Note: the PDK is modified. The flow below ran on ASAP7 with modified .lib files, in which the cells' delays, pin capacitances and power were randomly rescaled. The results are therefore not those of the original ASAP7. The other PDK files (.lef, .gds, wire RC) are unchanged.

[config.mk]
export PLATFORM = asap7
export DESIGN_NAME = instruction_encoder
export DESIGN_NICKNAME = d
export VERILOG_FILES = /design/src/rtl/instruction_encoder.sv
export SDC_FILE = /design/constraint.sdc
export NUM_CORES = 1
export LEC_CHECK = 0
export BUFFER_PORTS_ARGS = -buffer_cell BUFx2_ASAP7_75t_R
export CORE_ASPECT_RATIO = 1.2
export CORE_MARGIN = 2
export CORE_UTILIZATION = 45
export CORNER = WC
export CTS_CLUSTER_DIAMETER = 30
export CTS_CLUSTER_SIZE = 16
export DETAILED_ROUTE_END_ITERATION = 10
export PLACE_DENSITY = 0.74
export SLEW_MARGIN = 20
export SYNTH_ARGS = -nofsm -noshare
export SYNTH_HDL_FRONTEND = slang
export SYNTH_SLANG_ARGS = --single-unit
export WC_NLDM_LIB_FILES = /design/modified/asap7sc7p5t_AO_RVT_SS_nldm_211120.lib /design/modified/asap7sc7p5t_INVBUF_RVT_SS_nldm_220122.lib /design/modified/asap7sc7p5t_OA_RVT_SS_nldm_211120.lib /design/modified/asap7sc7p5t_SIMPLE_RVT_SS_nldm_211120.lib /design/modified/asap7sc7p5t_SEQ_RVT_SS_nldm_220123.lib
[constraint.sdc]
# times in ps, capacitances in fF
create_clock -name clk -period 765 [get_ports clk]
set_input_delay 153 -clock clk [delete_from_list [all_inputs] [get_ports clk]]
set_output_delay 153 -clock clk [all_outputs]
set_load 1 [all_outputs]
[src/rtl/instruction_encoder.sv]
// RV32 instruction encoder: packs R/I/S/B fields into a word, substitutes a NOP on
// bad input. Ports: valid/ready field input, valid/ready word output with address.
module instruction_encoder #(
  parameter int ADDR_W = 10
) (
  input  logic              clk,
  input  logic              reset,
  input  logic              in_valid,
  output logic              in_ready,
  input  logic [2:0]        in_fmt,
  input  logic [4:0]        in_rd,
  input  logic [4:0]        in_rs1,
  input  logic [4:0]        in_rs2,
  input  logic [2:0]        in_funct3,
  input  logic [6:0]        in_funct7,
  input  logic [31:0]       in_imm,
  output logic              out_valid,
  input  logic              out_ready,
  output logic [31:0]       out_instr,
  output logic              out_err,
  output logic [ADDR_W-1:0] out_addr,
  output logic [7:0]        err_cnt
);

  localparam logic [31:0] NOP = 32'h0000_0013;

  logic        acc;
  logic        take;
  logic        err;
  logic        i_bad;
  logic        b_bad;
  logic [31:0] enc;
  logic [31:0] imm;
  logic        is_r;
  logic        is_ld;
  logic        is_st;
  logic        is_br;
  logic        is_op;

  assign in_ready = !out_valid || out_ready;
  assign acc      = in_valid && in_ready;
  assign take     = out_valid && out_ready;
  assign imm      = in_imm;

  assign is_r  = in_fmt == 3'd0;
  assign is_ld = in_fmt == 3'd1;
  assign is_st = in_fmt == 3'd2;
  assign is_br = in_fmt == 3'd3;
  assign is_op = in_fmt == 3'd4;

  // 12-bit signed field range for I/S; 13-bit even range for B
  assign i_bad = ($signed(imm) < -32'sd2048) ||
                 ($signed(imm) > 32'sd2047);
  assign b_bad = ($signed(imm) < -32'sd4096) ||
                 ($signed(imm) > 32'sd4094) ||
                 imm[0];

  always_comb begin
    enc = NOP;
    err = 1'b1;
    unique case (1'b1)
      is_r: begin
        enc = {in_funct7, in_rs2, in_rs1,
               in_funct3, in_rd, 7'b0110011};
        err = 1'b0;
      end
      is_ld: begin
        enc = {imm[11:0], in_rs1, in_funct3,
               in_rd, 7'b0000011};
        err = i_bad;
      end
      is_st: begin
        enc = {imm[11:5], in_rs2, in_rs1,
               in_funct3, imm[4:0], 7'b0100011};
        err = i_bad;
      end
      is_br: begin
        enc = {imm[12], imm[10:5], in_rs2,
               in_rs1, in_funct3, imm[4:1],
               imm[11], 7'b1100011};
        err = b_bad;
      end
      is_op: begin
        enc = {imm[11:0], in_rs1, in_funct3,
               in_rd, 7'b0010011};
        err = i_bad;
      end
      default: begin
        enc = NOP;
        err = 1'b1;
      end
    endcase
    if (err) enc = NOP;
  end

  always_ff @(posedge clk or posedge reset) begin
    if (reset) begin
      out_valid <= 1'b0;
      out_instr <= '0;
      out_err   <= 1'b0;
      out_addr  <= '0;
      err_cnt   <= '0;
    end else begin
      if (acc) begin
        out_valid <= 1'b1;
        out_instr <= enc;
        out_err   <= err;
      end else if (take) begin
        out_valid <= 1'b0;
      end
      // address belongs to the word leaving, so it moves on consumption
      if (take) out_addr <= out_addr + ADDR_W'(4);
      if (acc && err && err_cnt != 8'hFF)
        err_cnt <= err_cnt + 8'd1;
    end
  end

endmodule

[asap7_excerpts/config.mk]
# Excerpt of asap7/config.mk
# A value set with ?= is a default, which the design's own settings replace.
export DONT_USE_CELLS          = *x1p*_ASAP7* *xp*_ASAP7*
export DONT_USE_CELLS          += SDF* ICG*
export MIN_ROUTING_LAYER       ?= M2
export MIN_CLK_ROUTING_LAYER   ?= M4
export MAX_ROUTING_LAYER       ?= M7
[asap7_excerpts/tech.lef]
# Excerpt of asap7/lef/asap7_tech_1x_201209.lef
LAYER M1
  TYPE ROUTING ;
  DIRECTION VERTICAL ;
  PITCH 0.036 ;
  WIDTH 0.018 ;
END M1
LAYER M2
  TYPE ROUTING ;
  DIRECTION HORIZONTAL ;
  WIDTH 0.018 ;
  PITCH 0.045 0.036 ;
END M2
LAYER M3
  TYPE ROUTING ;
  DIRECTION VERTICAL ;
  PITCH 0.036 ;
  WIDTH 0.018 ;
END M3
LAYER M4
  TYPE ROUTING ;
  DIRECTION HORIZONTAL ;
  PITCH 0.048 ;
  WIDTH 0.024 ;
END M4
LAYER M5
  TYPE ROUTING ;
  DIRECTION VERTICAL ;
  PITCH 0.048 ;
  WIDTH 0.024 ;
END M5
LAYER M6
  TYPE ROUTING ;
  DIRECTION HORIZONTAL ;
  PITCH 0.064 ;
  WIDTH 0.032 ;
END M6
LAYER M7
  TYPE ROUTING ;
  DIRECTION VERTICAL ;
  PITCH 0.064 ;
  WIDTH 0.032 ;
  TYPE ROUTING ;
  DIRECTION VERTICAL ;
END M7
# Excerpt of asap7/lef/asap7sc7p5t_28_R_1x_220121a.lef
SITE asap7sc7p5t
  CLASS CORE ;
  SIZE 0.054 BY 0.270 ;
END asap7sc7p5t
[asap7_excerpts/setRC.tcl]
# Excerpt of asap7/setRC.tcl
# Resistance in kohm and capacitance in fF, per um of wire. Final timing uses extracted values instead.
set_layer_rc -layer M2 -resistance 4.62311E-02 -capacitance 1.84542E-01
set_layer_rc -layer M3 -resistance 3.63251E-02 -capacitance 1.53955E-01
set_layer_rc -layer M4 -resistance 2.03083E-02 -capacitance 1.89434E-01
set_layer_rc -layer M5 -resistance 1.93005E-02 -capacitance 1.71593E-01
set_layer_rc -layer M6 -resistance 1.18619E-02 -capacitance 1.76146E-01
set_layer_rc -layer M7 -resistance 1.25311E-02 -capacitance 1.47030E-01
set_wire_rc -signal -resistance 3.23151E-02 -capacitance 1.73323E-01
set_wire_rc -clock -resistance 5.13971E-02 -capacitance 1.44549E-01
[asap7_excerpts/modified/cells.lib]
/* modified .lib (not the original values) */
/* Excerpt of the modified library that the flow read. It holds, for a selection of cell families,
   the type with the most total area after synthesis. Some cells of the worst setup path after
   synthesis are included. Some of that path's arcs have their delay table, with only the index
   points near the path's slews and loads. Of an arc's conditions, only those that set its delay on
   the path are kept. The other tables are samples, cut to their first index points. All files have
   the units and conditions of the first. Other cells, attributes and tables are omitted. */
/* /design/modified/asap7sc7p5t_AO_RVT_SS_nldm_211120.lib (modified) */
library (asap7sc7p5t_AO_RVT_SS_nldm_211120) {
  delay_model : table_lookup;
  capacitive_load_unit (1,ff);
  leakage_power_unit : "1pW";
  time_unit : "1ps";
  voltage_unit : "1V";
  nom_voltage : 0.63;
  lu_table_template (delay_template_7x7_x1) {
    variable_1 : input_net_transition;
    variable_2 : total_output_net_capacitance;
  }
  cell (AO21x1_ASAP7_75t_R) {
    area : 0.08748;
    leakage_power () {
      value : 1196.68;
    }
    pin (Y) {
      direction : output;
      function : "(A1 * A2) + (B)";
    }
    pin (A1) {
      direction : input;
      capacitance : 0.622552;
    }
    pin (A2) {
      direction : input;
      capacitance : 0.639185;
    }
    pin (B) {
      direction : input;
      capacitance : 0.640261;
    }
  }
  cell (AO22x2_ASAP7_75t_R) {
    area : 0.1458;
    pin (Y) {
      direction : output;
      function : "(A1 * A2) + (B1 * B2)";
      timing () {
        related_pin : "A1";
        timing_sense : positive_unate;
        timing_type : combinational;
        when : "(A2 * !B1 * B2)";
        cell_fall (delay_template_7x7_x1) {
          index_1 ("10, 20, 40, 80");
          index_2 ("2.88, 5.76");
          values ( \
            "40.6258, 48.2914", \
            "42.9046, 50.5567", \
            "47.2546, 54.9328", \
            "55.1123, 62.8726" \
          );
        }
      }
    }
    pin (A1) {
      direction : input;
      capacitance : 0.569709;
    }
    pin (A2) {
      direction : input;
      capacitance : 0.625313;
    }
    pin (B1) {
      direction : input;
      capacitance : 0.610224;
    }
    pin (B2) {
      direction : input;
      capacitance : 0.657648;
    }
  }
}
/* /design/modified/asap7sc7p5t_INVBUF_RVT_SS_nldm_220122.lib (modified) */
library (asap7sc7p5t_INVBUF_RVT_SS_nldm_211120) {
  lu_table_template (delay_template_7x7_x1) {
    variable_1 : input_net_transition;
    variable_2 : total_output_net_capacitance;
  }
  cell (BUFx2_ASAP7_75t_R) {
    area : 0.0729;
    leakage_power () {
      value : 942.95;
    }
    pin (Y) {
      direction : output;
      function : "A";
    }
    pin (A) {
      direction : input;
      capacitance : 0.5065;
    }
  }
  cell (BUFx6f_ASAP7_75t_R) {
    area : 0.1458;
    pin (Y) {
      direction : output;
      function : "A";
      timing () {
        related_pin : "A";
        timing_sense : positive_unate;
        timing_type : combinational;
        cell_fall (delay_template_7x7_x1) {
          index_1 ("20, 40");
          index_2 ("2.88, 5.76, 11.52");
          values ( \
            "39.1792, 43.7818, 51.4598", \
            "48.5368, 53.1708, 60.8086" \
          );
        }
      }
    }
    pin (A) {
      direction : input;
      capacitance : 1.11924;
    }
  }
  cell (INVx1_ASAP7_75t_R) {
    area : 0.04374;
    leakage_power () {
      value : 636.442;
    }
    pin (Y) {
      direction : output;
      function : "!A";
      timing () {
        related_pin : "A";
        timing_sense : negative_unate;
        timing_type : combinational;
        cell_rise (delay_template_7x7_x1) {
          index_1 ("5, 10, 20");
          index_2 ("0.72, 1.44");
          values ( \
            "9.43923, 13.8921", \
            "11.1202, 15.6038", \
            "14.4495, 19.0274" \
          );
        }
      }
    }
    pin (A) {
      direction : input;
      capacitance : 0.538252;
    }
  }
}
/* /design/modified/asap7sc7p5t_OA_RVT_SS_nldm_211120.lib (modified) */
library (asap7sc7p5t_OA_RVT_SS_nldm_211120) {
  lu_table_template (delay_template_7x7_x1) {
    variable_1 : input_net_transition;
    variable_2 : total_output_net_capacitance;
  }
  power_lut_template (power_template_7x7_x1) {
    variable_1 : input_transition_time;
    variable_2 : total_output_net_capacitance;
  }
  cell (OAI21x1_ASAP7_75t_R) {
    area : 0.11664;
    pin (Y) {
      direction : output;
      function : "(!A1 * !A2) + (!B)";
      timing () {
        related_pin : "B";
        timing_sense : negative_unate;
        timing_type : combinational;
        when : "(!A1 * A2)";
        cell_rise (delay_template_7x7_x1) {
          index_1 ("20, 40");
          index_2 ("0.72, 1.44");
          values ( \
            "13.2583, 16.2595", \
            "17.5014, 21.693" \
          );
        }
      }
    }
    pin (A1) {
      direction : input;
      capacitance : 1.32643;
    }
    pin (A2) {
      direction : input;
      capacitance : 1.12793;
    }
    pin (B) {
      direction : input;
      capacitance : 1.50615;
    }
  }
  cell (OAI22x1_ASAP7_75t_R) {
    area : 0.1458;
    leakage_power () {
      value : 1951.4;
    }
    pin (Y) {
      direction : output;
      function : "(!A1 * !A2) + (!B1 * !B2)";
      internal_power () {
        related_pin : "B2";
        when : "(!A1 * A2 * !B1)";
        rise_power (power_template_7x7_x1) {
          index_1 ("5, 10");
          index_2 ("0.72, 1.44");
          values ( \
            "0.219332, 0.220026", \
            "0.216657, 0.217012" \
          );
        }
      }
    }
    pin (A1) {
      direction : input;
      capacitance : 1.27242;
    }
    pin (A2) {
      direction : input;
      capacitance : 1.45098;
    }
    pin (B1) {
      direction : input;
      capacitance : 1.16122;
    }
    pin (B2) {
      direction : input;
      capacitance : 1.33963;
    }
  }
}
/* /design/modified/asap7sc7p5t_SIMPLE_RVT_SS_nldm_211120.lib (modified) */
library (asap7sc7p5t_SIMPLE_RVT_SS_nldm_211120) {
  lu_table_template (delay_template_7x7_x1) {
    variable_1 : input_net_transition;
    variable_2 : total_output_net_capacitance;
  }
  power_lut_template (power_template_7x7_x1) {
    variable_1 : input_transition_time;
    variable_2 : total_output_net_capacitance;
  }
  cell (AND2x2_ASAP7_75t_R) {
    area : 0.08748;
    leakage_power () {
      value : 1151.81;
    }
    pin (Y) {
      direction : output;
      function : "(A * B)";
      timing () {
        related_pin : "A";
        timing_sense : positive_unate;
        timing_type : combinational;
        cell_rise (delay_template_7x7_x1) {
          index_1 ("5, 10");
          index_2 ("1.44, 2.88");
          values ( \
            "42.2141, 50.6785", \
            "44.3414, 52.8016" \
          );
        }
      }
    }
    pin (A) {
      direction : input;
      capacitance : 0.443021;
    }
    pin (B) {
      direction : input;
      capacitance : 0.485484;
    }
  }
  cell (NAND2x1_ASAP7_75t_R) {
    area : 0.08748;
    leakage_power () {
      value : 673.134;
    }
    pin (Y) {
      direction : output;
      function : "(!A) + (!B)";
      timing () {
        related_pin : "A";
        timing_sense : negative_unate;
        timing_type : combinational;
        cell_rise (delay_template_7x7_x1) {
          index_1 ("5, 10, 20");
          index_2 ("0.72, 1.44");
          values ( \
            "15.3981, 20.2807", \
            "17.0895, 22.0139", \
            "20.7286, 25.6232" \
          );
        }
      }
      internal_power () {
        related_pin : "B";
        rise_power (power_template_7x7_x1) {
          index_1 ("5, 10, 20");
          index_2 ("0.72, 1.44, 2.88");
          values ( \
            "0.119222, 0.122951, 0.125664", \
            "0.114326, 0.118995, 0.122229", \
            "0.110523, 0.113042, 0.117757" \
          );
        }
      }
    }
    pin (A) {
      direction : input;
      capacitance : 1.15612;
    }
    pin (B) {
      direction : input;
      capacitance : 1.15556;
    }
  }
  cell (NOR2x1_ASAP7_75t_R) {
    area : 0.08748;
    leakage_power () {
      value : 662.74;
    }
    pin (Y) {
      direction : output;
      function : "(!A * !B)";
      timing () {
        related_pin : "A";
        timing_sense : negative_unate;
        timing_type : combinational;
        cell_rise (delay_template_7x7_x1) {
          index_1 ("5, 10");
          index_2 ("0.72, 1.44, 2.88");
          values ( \
            "14.6419, 19.5245, 29.1832", \
            "16.3556, 21.2745, 30.9728" \
          );
        }
      }
    }
    pin (A) {
      direction : input;
      capacitance : 0.911999;
    }
    pin (B) {
      direction : input;
      capacitance : 0.926984;
    }
  }
  cell (OR3x1_ASAP7_75t_R) {
    area : 0.08748;
    pin (Y) {
      direction : output;
      function : "(A) + (B) + (C)";
      timing () {
        related_pin : "B";
        timing_sense : positive_unate;
        timing_type : combinational;
        cell_fall (delay_template_7x7_x1) {
          index_1 ("20, 40, 80");
          index_2 ("1.44, 2.88");
          values ( \
            "64.4356, 75.8114", \
            "69.9381, 81.2655", \
            "79.6667, 91.3996" \
          );
        }
      }
      timing () {
        related_pin : "C";
        timing_sense : positive_unate;
        timing_type : combinational;
        cell_fall (delay_template_7x7_x1) {
          index_1 ("20, 40");
          index_2 ("0.72, 1.44");
          values ( \
            "58.3251, 65.2816", \
            "62.9515, 69.8996" \
          );
        }
      }
    }
    pin (A) {
      direction : input;
      capacitance : 0.466802;
    }
    pin (B) {
      direction : input;
      capacitance : 0.434268;
    }
    pin (C) {
      direction : input;
      capacitance : 0.43471;
    }
  }
  cell (OR4x1_ASAP7_75t_R) {
    area : 0.10206;
    leakage_power () {
      value : 723.065;
    }
    pin (Y) {
      direction : output;
      function : "(A) + (B) + (C) + (D)";
      timing () {
        related_pin : "D";
        timing_sense : positive_unate;
        timing_type : combinational;
        cell_fall (delay_template_7x7_x1) {
          index_1 ("5, 10, 20, 40");
          index_2 ("0.72, 1.44, 2.88, 5.76");
          values ( \
            "71.6714, 79.6047, 92.3727, 113.42", \
            "72.9667, 80.9169, 93.6407, 114.712", \
            "75.2283, 83.1889, 95.9087, 116.976", \
            "79.2437, 87.2135, 99.9234, 120.99" \
          );
        }
      }
    }
    pin (A) {
      direction : input;
      capacitance : 0.47089;
    }
    pin (B) {
      direction : input;
      capacitance : 0.433398;
    }
    pin (C) {
      direction : input;
      capacitance : 0.429975;
    }
    pin (D) {
      direction : input;
      capacitance : 0.446204;
    }
  }
  cell (TIEHIx1_ASAP7_75t_R) {
    area : 0.04374;
    leakage_power () {
      value : 0.643256;
    }
    pin (H) {
      direction : output;
      function : "1";
    }
  }
  cell (XNOR2x2_ASAP7_75t_R) {
    area : 0.16038;
    leakage_power () {
      value : 1639.98;
    }
    pin (Y) {
      direction : output;
      function : "(A * B) + (!A * !B)";
      timing () {
        related_pin : "A";
        timing_sense : positive_unate;
        timing_type : combinational;
        when : "B";
        cell_rise (delay_template_7x7_x1) {
          index_1 ("5, 10");
          index_2 ("1.44, 2.88, 5.76");
          values ( \
            "42.5382, 50.3886, 63.9528", \
            "44.3036, 52.1568, 65.7223" \
          );
        }
      }
    }
    pin (A) {
      direction : input;
      capacitance : 0.830016;
    }
    pin (B) {
      direction : input;
      capacitance : 0.790088;
    }
  }
}
/* /design/modified/asap7sc7p5t_SEQ_RVT_SS_nldm_220123.lib (modified) */
library (asap7sc7p5t_SEQ_RVT_SS_nldm_220123) {
  lu_table_template (delay_template_7x7) {
    variable_1 : input_net_transition;
    variable_2 : total_output_net_capacitance;
  }
  power_lut_template (passive_power_template_7x1) {
    variable_1 : input_transition_time;
  }
  cell (DFFASRHQNx1_ASAP7_75t_R) {
    area : 0.37908;
    leakage_power () {
      value : 2402.63;
    }
    pin (QN) {
      direction : output;
      function : "IQN";
      timing () {
        related_pin : "CLK";
        timing_sense : non_unate;
        timing_type : rising_edge;
        cell_rise (delay_template_7x7) {
          index_1 ("5, 10, 20");
          index_2 ("0.72, 1.44, 2.88");
          values ( \
            "88.9851, 98.5794, 114.489", \
            "91.1587, 100.77, 116.675", \
            "95.5463, 105.167, 121.074" \
          );
        }
      }
    }
    pin (CLK) {
      direction : input;
      capacitance : 0.494739;
      internal_power () {
        when : "(!D * !RESETN * !SETN * !QN)";
        rise_power (passive_power_template_7x1) {
          index_1 ("5, 10, 20");
          values ( \
            "0.137974, 0.136952, 0.135334" \
          );
        }
      }
    }
    pin (D) {
      direction : input;
      capacitance : 0.601705;
    }
    pin (RESETN) {
      direction : input;
      capacitance : 0.802588;
    }
    pin (SETN) {
      direction : input;
      capacitance : 1.17011;
    }
    ff (IQN,IQNN) {
      clear : "!SETN";
      clocked_on : "CLK";
      next_state : "!D";
      preset : "!RESETN";
    }
  }
}
Results with the modified .lib:
# [Word level (Yosys, flattened, before mapping)]
# Cells that the tools add are included.
[word_totals] reg_bits=52 inputBits=64 output_inout_bits=53 wordCells=33
[classes] n_addsub=2 magnitude_cmp=4 eq_ne=5 muxes=5 reduce_logical=12
[op_table] operator="$pmux W32 S5" n=1
[op_table] operator="$gt A32 B12 Y1 const B" n=1
[op_table] operator="$gt A32 B13 Y1 const B" n=1
[op_table] operator="$lt A32 B12 Y1 const B" n=1
[op_table] operator="$lt A32 B13 Y1 const B" n=1
[op_table] operator="$mux W32" n=1
[op_table] operator="$add A10 B3 Y10 const B" n=1
[op_table] operator="$add A8 B1 Y8 const B" n=1
[op_table] operator="$ne A8 B8 Y1 const B" n=1
[op_table] operator="$eq A3 B2 Y1 const B" n=2
[op_table] operator="$logic_and A1 B1 Y1" n=4
[op_table] operator="$logic_or A1 B1 Y1" n=4
[op_table] operator="$eq A3 B1 Y1 const B" n=1
[op_table] operator="$eq A3 B3 Y1 const B" n=1
[op_table] operator="$logic_not A3 Y1" n=1
[op_table] operator="$pmux W1 S3" n=1
[op_table] operator="$reduce_or A3 Y1" n=1
[op_table] operator="$mux W1" n=2
[op_table] operator="$reduce_bool A2 Y1" n=1
[op_table] operator="$logic_not A1 Y1" n=1

# [Depth between registers and ports, before layout]
[logic_depth] word_depth=6 ltp_mapped=8 mapped_depth_nobuf=6

# [Worst setup path before layout]
# Ideal clock, no wire load.
[synth_timing] path_type="in2reg" start="input port in_imm[24]" end="register out_instr[20]" setup_time_ps=46.7 arrival_ps=548.3 required_ps=718.3 path_slack_ps=170.0 cell_stages=7 n_path_buf=1 cell_sequence="OR4x1 > OR4x1 > OR3x1 > AO22x2 > BUFx6f > OR3x1 > OAI21x1"
[synth_via] elab_chain_cells=5 word_cells_on_any_way=9 cone_classes="order compare (4); mux (2); reduce/logical (3)"
[synth_rtl] item="from (decl)" line_no="16" rtl="input logic [31:0] in_imm,"
[synth_rtl] item="$lt A32 B13 Y1 or $gt A32 B13 Y1 (tied branches)" line_no="54, 55"
[synth_rtl] item="$logic_or A1 B1 Y1" line_no="54" rtl="assign b_bad = ($signed(imm) < -32'sd4096) ||"
[synth_rtl] item="$logic_or A1 B1 Y1" line_no="55" rtl="($signed(imm) > 32'sd4094) ||"
[synth_rtl] item="$pmux W1 S3 *" line_no="61" rtl="unique case (1'b1)"
[synth_rtl] item="$mux W32 *" line_no="93" rtl="if (err) enc = NOP;"
[synth_rtl] item="to (signal assigned)" line_no="106" rtl="out_instr <= enc;"
[synth_rtl] item="to (decl)" line_no="19" rtl="output logic [31:0] out_instr,"
# Every way passes the cells marked *; elsewhere a longest branch is shown, timed or not.
# A chain may end at the register's enable or synchronous reset.

# [Final worst setup path]
[layout_timing] start="register err_cnt[0]" end="register err_cnt[4]"
[layout_via] elab_chain_cells=2 word_cells_on_any_way=3 cone_classes="add/sub (1); eq/ne (1); reduce/logical (1)"
[layout_rtl] item="from (decl)" line_no="22" rtl="output logic [7:0] err_cnt"
[layout_rtl] item="from (signal assigned)" line_no="114" rtl="err_cnt <= err_cnt + 8'd1;"
[layout_rtl] item="parallel branches: the longest is 2 deep, another holds $add A8 B1 Y8"
# Several ways; the timed one is not identified.

# [Use of the excerpt's cells after synthesis]
[synth_cells_by_type] lib_cell="DFFASRHQNx1" n=47 total_area_um2=17.817
[synth_cells_by_type] lib_cell="OAI22x1" n=21 total_area_um2=3.062
[synth_cells_by_type] lib_cell="NAND2x1" n=29 total_area_um2=2.537
[synth_cells_by_type] lib_cell="INVx1" n=55 total_area_um2=2.406
[synth_cells_by_type] lib_cell="AO21x1" n=17 total_area_um2=1.487
[synth_cells_by_type] lib_cell="AND2x2" n=13 total_area_um2=1.137
[synth_cells_by_type] lib_cell="XNOR2x2" n=7 total_area_um2=1.123
[synth_cells_by_type] lib_cell="OAI21x1" n=9 total_area_um2=1.050
[synth_cells_by_type] lib_cell="BUFx2" n=14 total_area_um2=1.021
[synth_cells_by_type] lib_cell="OR4x1" n=10 total_area_um2=1.021
[synth_cells_by_type] lib_cell="OR3x1" n=11 total_area_um2=0.962
[synth_cells_by_type] lib_cell="NOR2x1" n=8 total_area_um2=0.700
[synth_cells_by_type] lib_cell="BUFx6f" n=3 total_area_um2=0.437
[synth_cells_by_type] lib_cell="AO22x2" n=1 total_area_um2=0.146
[synth_cells_by_type] lib_cell="TIEHIx1" n=1 total_area_um2=0.044
[synth_cells_by_type] lib_cell="other types (15)" n=60 total_area_um2=6.809
[synth_cells_by_type] lib_cell="all cells" n=306 total_area_um2=41.757

# [Cell delays on the worst setup path before layout]
# Ideal clock, no wire load.
[synth_path_start] path_type="in2reg" input_arrival_ps=153.0
[synth_arcs] lib_cell="OR4x1" arc="D to Y" edge_in_out="fall to fall" in_slew_ps=0.0 load_fF=1.57 arc_delay_ps=79.4 t_out_ps=232.4
[synth_arcs] lib_cell="OR4x1" arc="D to Y" edge_in_out="fall to fall" in_slew_ps=39.5 load_fF=0.43 arc_delay_ps=76.0 t_out_ps=308.4
[synth_arcs] lib_cell="OR3x1" arc="C to Y" edge_in_out="fall to fall" in_slew_ps=24.4 load_fF=0.57 arc_delay_ps=57.9 t_out_ps=366.3
[synth_arcs] lib_cell="AO22x2" arc="A1 to Y" edge_in_out="fall to fall" in_slew_ps=21.9 load_fF=4.26 arc_delay_ps=47.0 t_out_ps=413.3
[synth_arcs] lib_cell="BUFx6f" arc="A to Y" edge_in_out="fall to fall" in_slew_ps=27.9 load_fF=8.87 arc_delay_ps=51.6 t_out_ps=464.9
[synth_arcs] lib_cell="OR3x1" arc="B to Y" edge_in_out="fall to fall" in_slew_ps=30.3 load_fF=1.51 arc_delay_ps=67.8 t_out_ps=532.7
[synth_arcs] lib_cell="OAI21x1" arc="B to Y" edge_in_out="fall to rise" in_slew_ps=34.1 load_fF=0.60 arc_delay_ps=15.6 t_out_ps=548.3
[synth_path_end] arrival_ps=548.3 required_ps=718.3 path_slack_ps=170.0

Results with the modified .lib:
==> reports/metrics.yaml <==
critical_path_class: "reg2reg"
yosysUniqueCellTypes: 30
slew_viol_final: 0
synth.avg_cell_area_um2: 0.136
cts.reportedPaths.clkPinSlew_ps: 91
cts-root-buf: "BUFx2"
place.gp.congestion: 0.525
slowest_stage: "DFFASRHQNx1"
htree_num_levels: 2
synth_ff_type: "DFFASRHQNx1"
worst-path-stages: 6
grt_max_degree: 37
power.leakage_nw: 323
critPathMaxStageDelay_ps: 171
nets: 526
rows: 38
cp_top_family: "simple AND/OR/NAND/NOR gates"
die_height_um: 14.6
hpwl_um: 833
cts_tree: "built"
p_sw_share_pct: 44.6
grt_pass1_vias: 3083
p_int_mw: 0.0780
power.switching_mw: 0.0631
track_usage_pct: 6.23
combPwrFrac_pct: 46.3
cts_hold_buf: 0
tightest_slew_ps: 170
total_power_mw: 0.141
num_io_pins: 117
dr.first_iter.drc_count: 38
multi_input_area_um2: 19.3
cts_sinks: 47
max_slew_margin_pct: 46.8
post_drt_via_cell_ratio: 6.11
yosysMostFrequentCell: "INVx1"
drtAntennaViolNets: 0
area_delta_synth_final_pct: 29.0
power.density_mw_per_mm2: 2630
yosysSeqAreaShare_pct: 42.7
worstPathCellList: "OR4x1 -> OR3x1 -> OAI21x1 -> NOR2x1 -> NAND3x1 -> AND2x2"
postCtsSetupRepairBufs: 0
synth.largest_area_cell: "DFFASRHQNx1"
finalSetupViolations: 0
pwr-share-seq_pct: 35.8
cts_resized: 0
hold_viol_final: 0
drive_gt1_share_pct: 36.1
diodes: 0
n_fill_cell: 557
cts_buffer_depth: 2
ys_top_cells_by_count: "INVx1, DFFASRHQNx1, NAND2x1, OAI22x1, AO21x1"
required_ps: 865
grt_pass1_wl_um: 1520
max_freq_ghz: 1.65
yosys_warnings: 1
critPathBufInv: 0
core-area_um2: 89.2
pwr-share-clk_pct: 17.8
netlist_instances: 306
hp-class: "in2async"
synth_top_area_share_pct: 42.7
drc: 0
initial_core_util_pct: 46.8
rr_worst_depth: 6
status: "finished, final reports clean"
period_share_pct: 79.3
die_width_um: 12.8
dr.pass1.iters: 2
grt-ovfl-total: 0
async_reset_ff_share_pct: 100
synthTopCellsByArea: "DFFASRHQNx1, OAI22x1, NAND2x1"
r2r_slack_ps: 158
period_needed_ps: 607
arrival_ps: 707
vias: 3287
register_area_um2: 17.8
ys_ff_latch: 47
tns_ps: 0
synthesis.area_um2: 41.8
peakVddDrop_v: 0.000986
start_kind: "flip-flop"
wirelength_um: 977
wire_per_inst_um: 1.82
rsz0062_at_grt: "no"
clock_latency_ps: 117
fin_worst_skew_ps: 12.2
maxCapViolCount: 0
cts_buffers: 5
die_area_um2: 186
critPathMaxFanout: 6
port_buffers: 112
cp-end-kind: "flip-flop"
final timing paths:
path	endpoint	start
setup reg to reg	err_cnt[4]$_DFFE_PP0P_	err_cnt[0]$_DFFE_PP0P_
hold / removal	out_addr[8]$_DFFE_PP0P_	reset
hold reg to reg	out_instr[13]$_DFFE_PP0P_	out_instr[13]$_DFFE_PP0P_
setup / recovery	err_cnt[4]$_DFFE_PP0P_	err_cnt[0]$_DFFE_PP0P_
max in group asynchronous	out_addr[2]$_DFFE_PP0P_	reset
min in group clk	out_instr[14]$_DFFE_PP0P_	in_funct3[2]
metrics by stage:
stage	area [um^2]	util, %	setup slack (ps)	cells	hold WS, ps
finish	53.9	60.4	158	538	21.7
global route	53.9	60.4	137	538	9.45
CTS	53.4	59.9	158	536	53.7
detailed placement	52.9	59.3	73.0	529	99.7
global placement	52.9	59.3	79.1	529	99.0
floorplan	43.9	-	170	355	95.7
state kept, by name (all words and copies together), names as in the netlist:
signal and cells:
out_addr 8, out_instr 29, out_err 1, err_cnt 8, out_valid 1
power by group through the flow:
stage               sequential [mW]  clock, mW  combinational (mW)
floorplan                    0.0502          0              0.0462
finish                       0.0507     0.0253              0.0655
global route                 0.0518     0.0275              0.0702
detailed placement           0.0519          0              0.0660
CTS                          0.0509     0.0259              0.0663
global placement             0.0514          0              0.0651
layout by cell type, fill, tap and decap left out, types with 2 or more instances in the layout:
| cell type | count |
|---|---|
| INVx1 | 54 |
| OR4x1 | 10 |
| OR3x1 | 11 |
| BUFx2 | 123 |
| OAI22x1 | 21 |
| DFFASRHQNx1 | 47 |
| AND4x1 | 6 |
| AO21x1 | 17 |
| TIEHIx1 | 47 |
| XNOR2x2 | 7 |
| OA21x2 | 4 |
| AO32x1 | 5 |
| NOR3x1 | 3 |
| OA211x2 | 4 |
| AOI22x1 | 10 |
| OAI21x1 | 9 |
| NAND2x1 | 29 |
| AND3x1 | 11 |
| OR2x2 | 7 |
| TIELOx1 | 4 |
| NOR2x1 | 8 |
| AOI21x1 | 2 |
| AND2x2 | 13 |
cell families after synthesis:
logic type	count (synthesis)	share of synthesized area, %
xor+xnor	7	2.69
simple gates	99	22.0
compound gates	74	21.6
flops	47	42.7
buf+inv	77	10.8
other cells	2	0.209
cell type report:
class | count | share of cell area, %
Multi-Input combinational cell | 180 | 35.9
Tap cell | 76 | 4.11
Timing Repair Buffer | 122 | 17.2
Clock inverter | 1 | 0.135
Tie cell | 51 | 4.14
Sequential cell | 47 | 33.1
Inverter | 55 | 4.49
Clock buffer | 6 | 0.893
layer usage:
metal  routed length [um]  track usage (%)
M7                      0                0
M6                      0                0
M5                     73             2.95
M4                    121             3.43
M3                    480             13.1
M2                    301             11.1
Power figures use the tool's default switching activity.
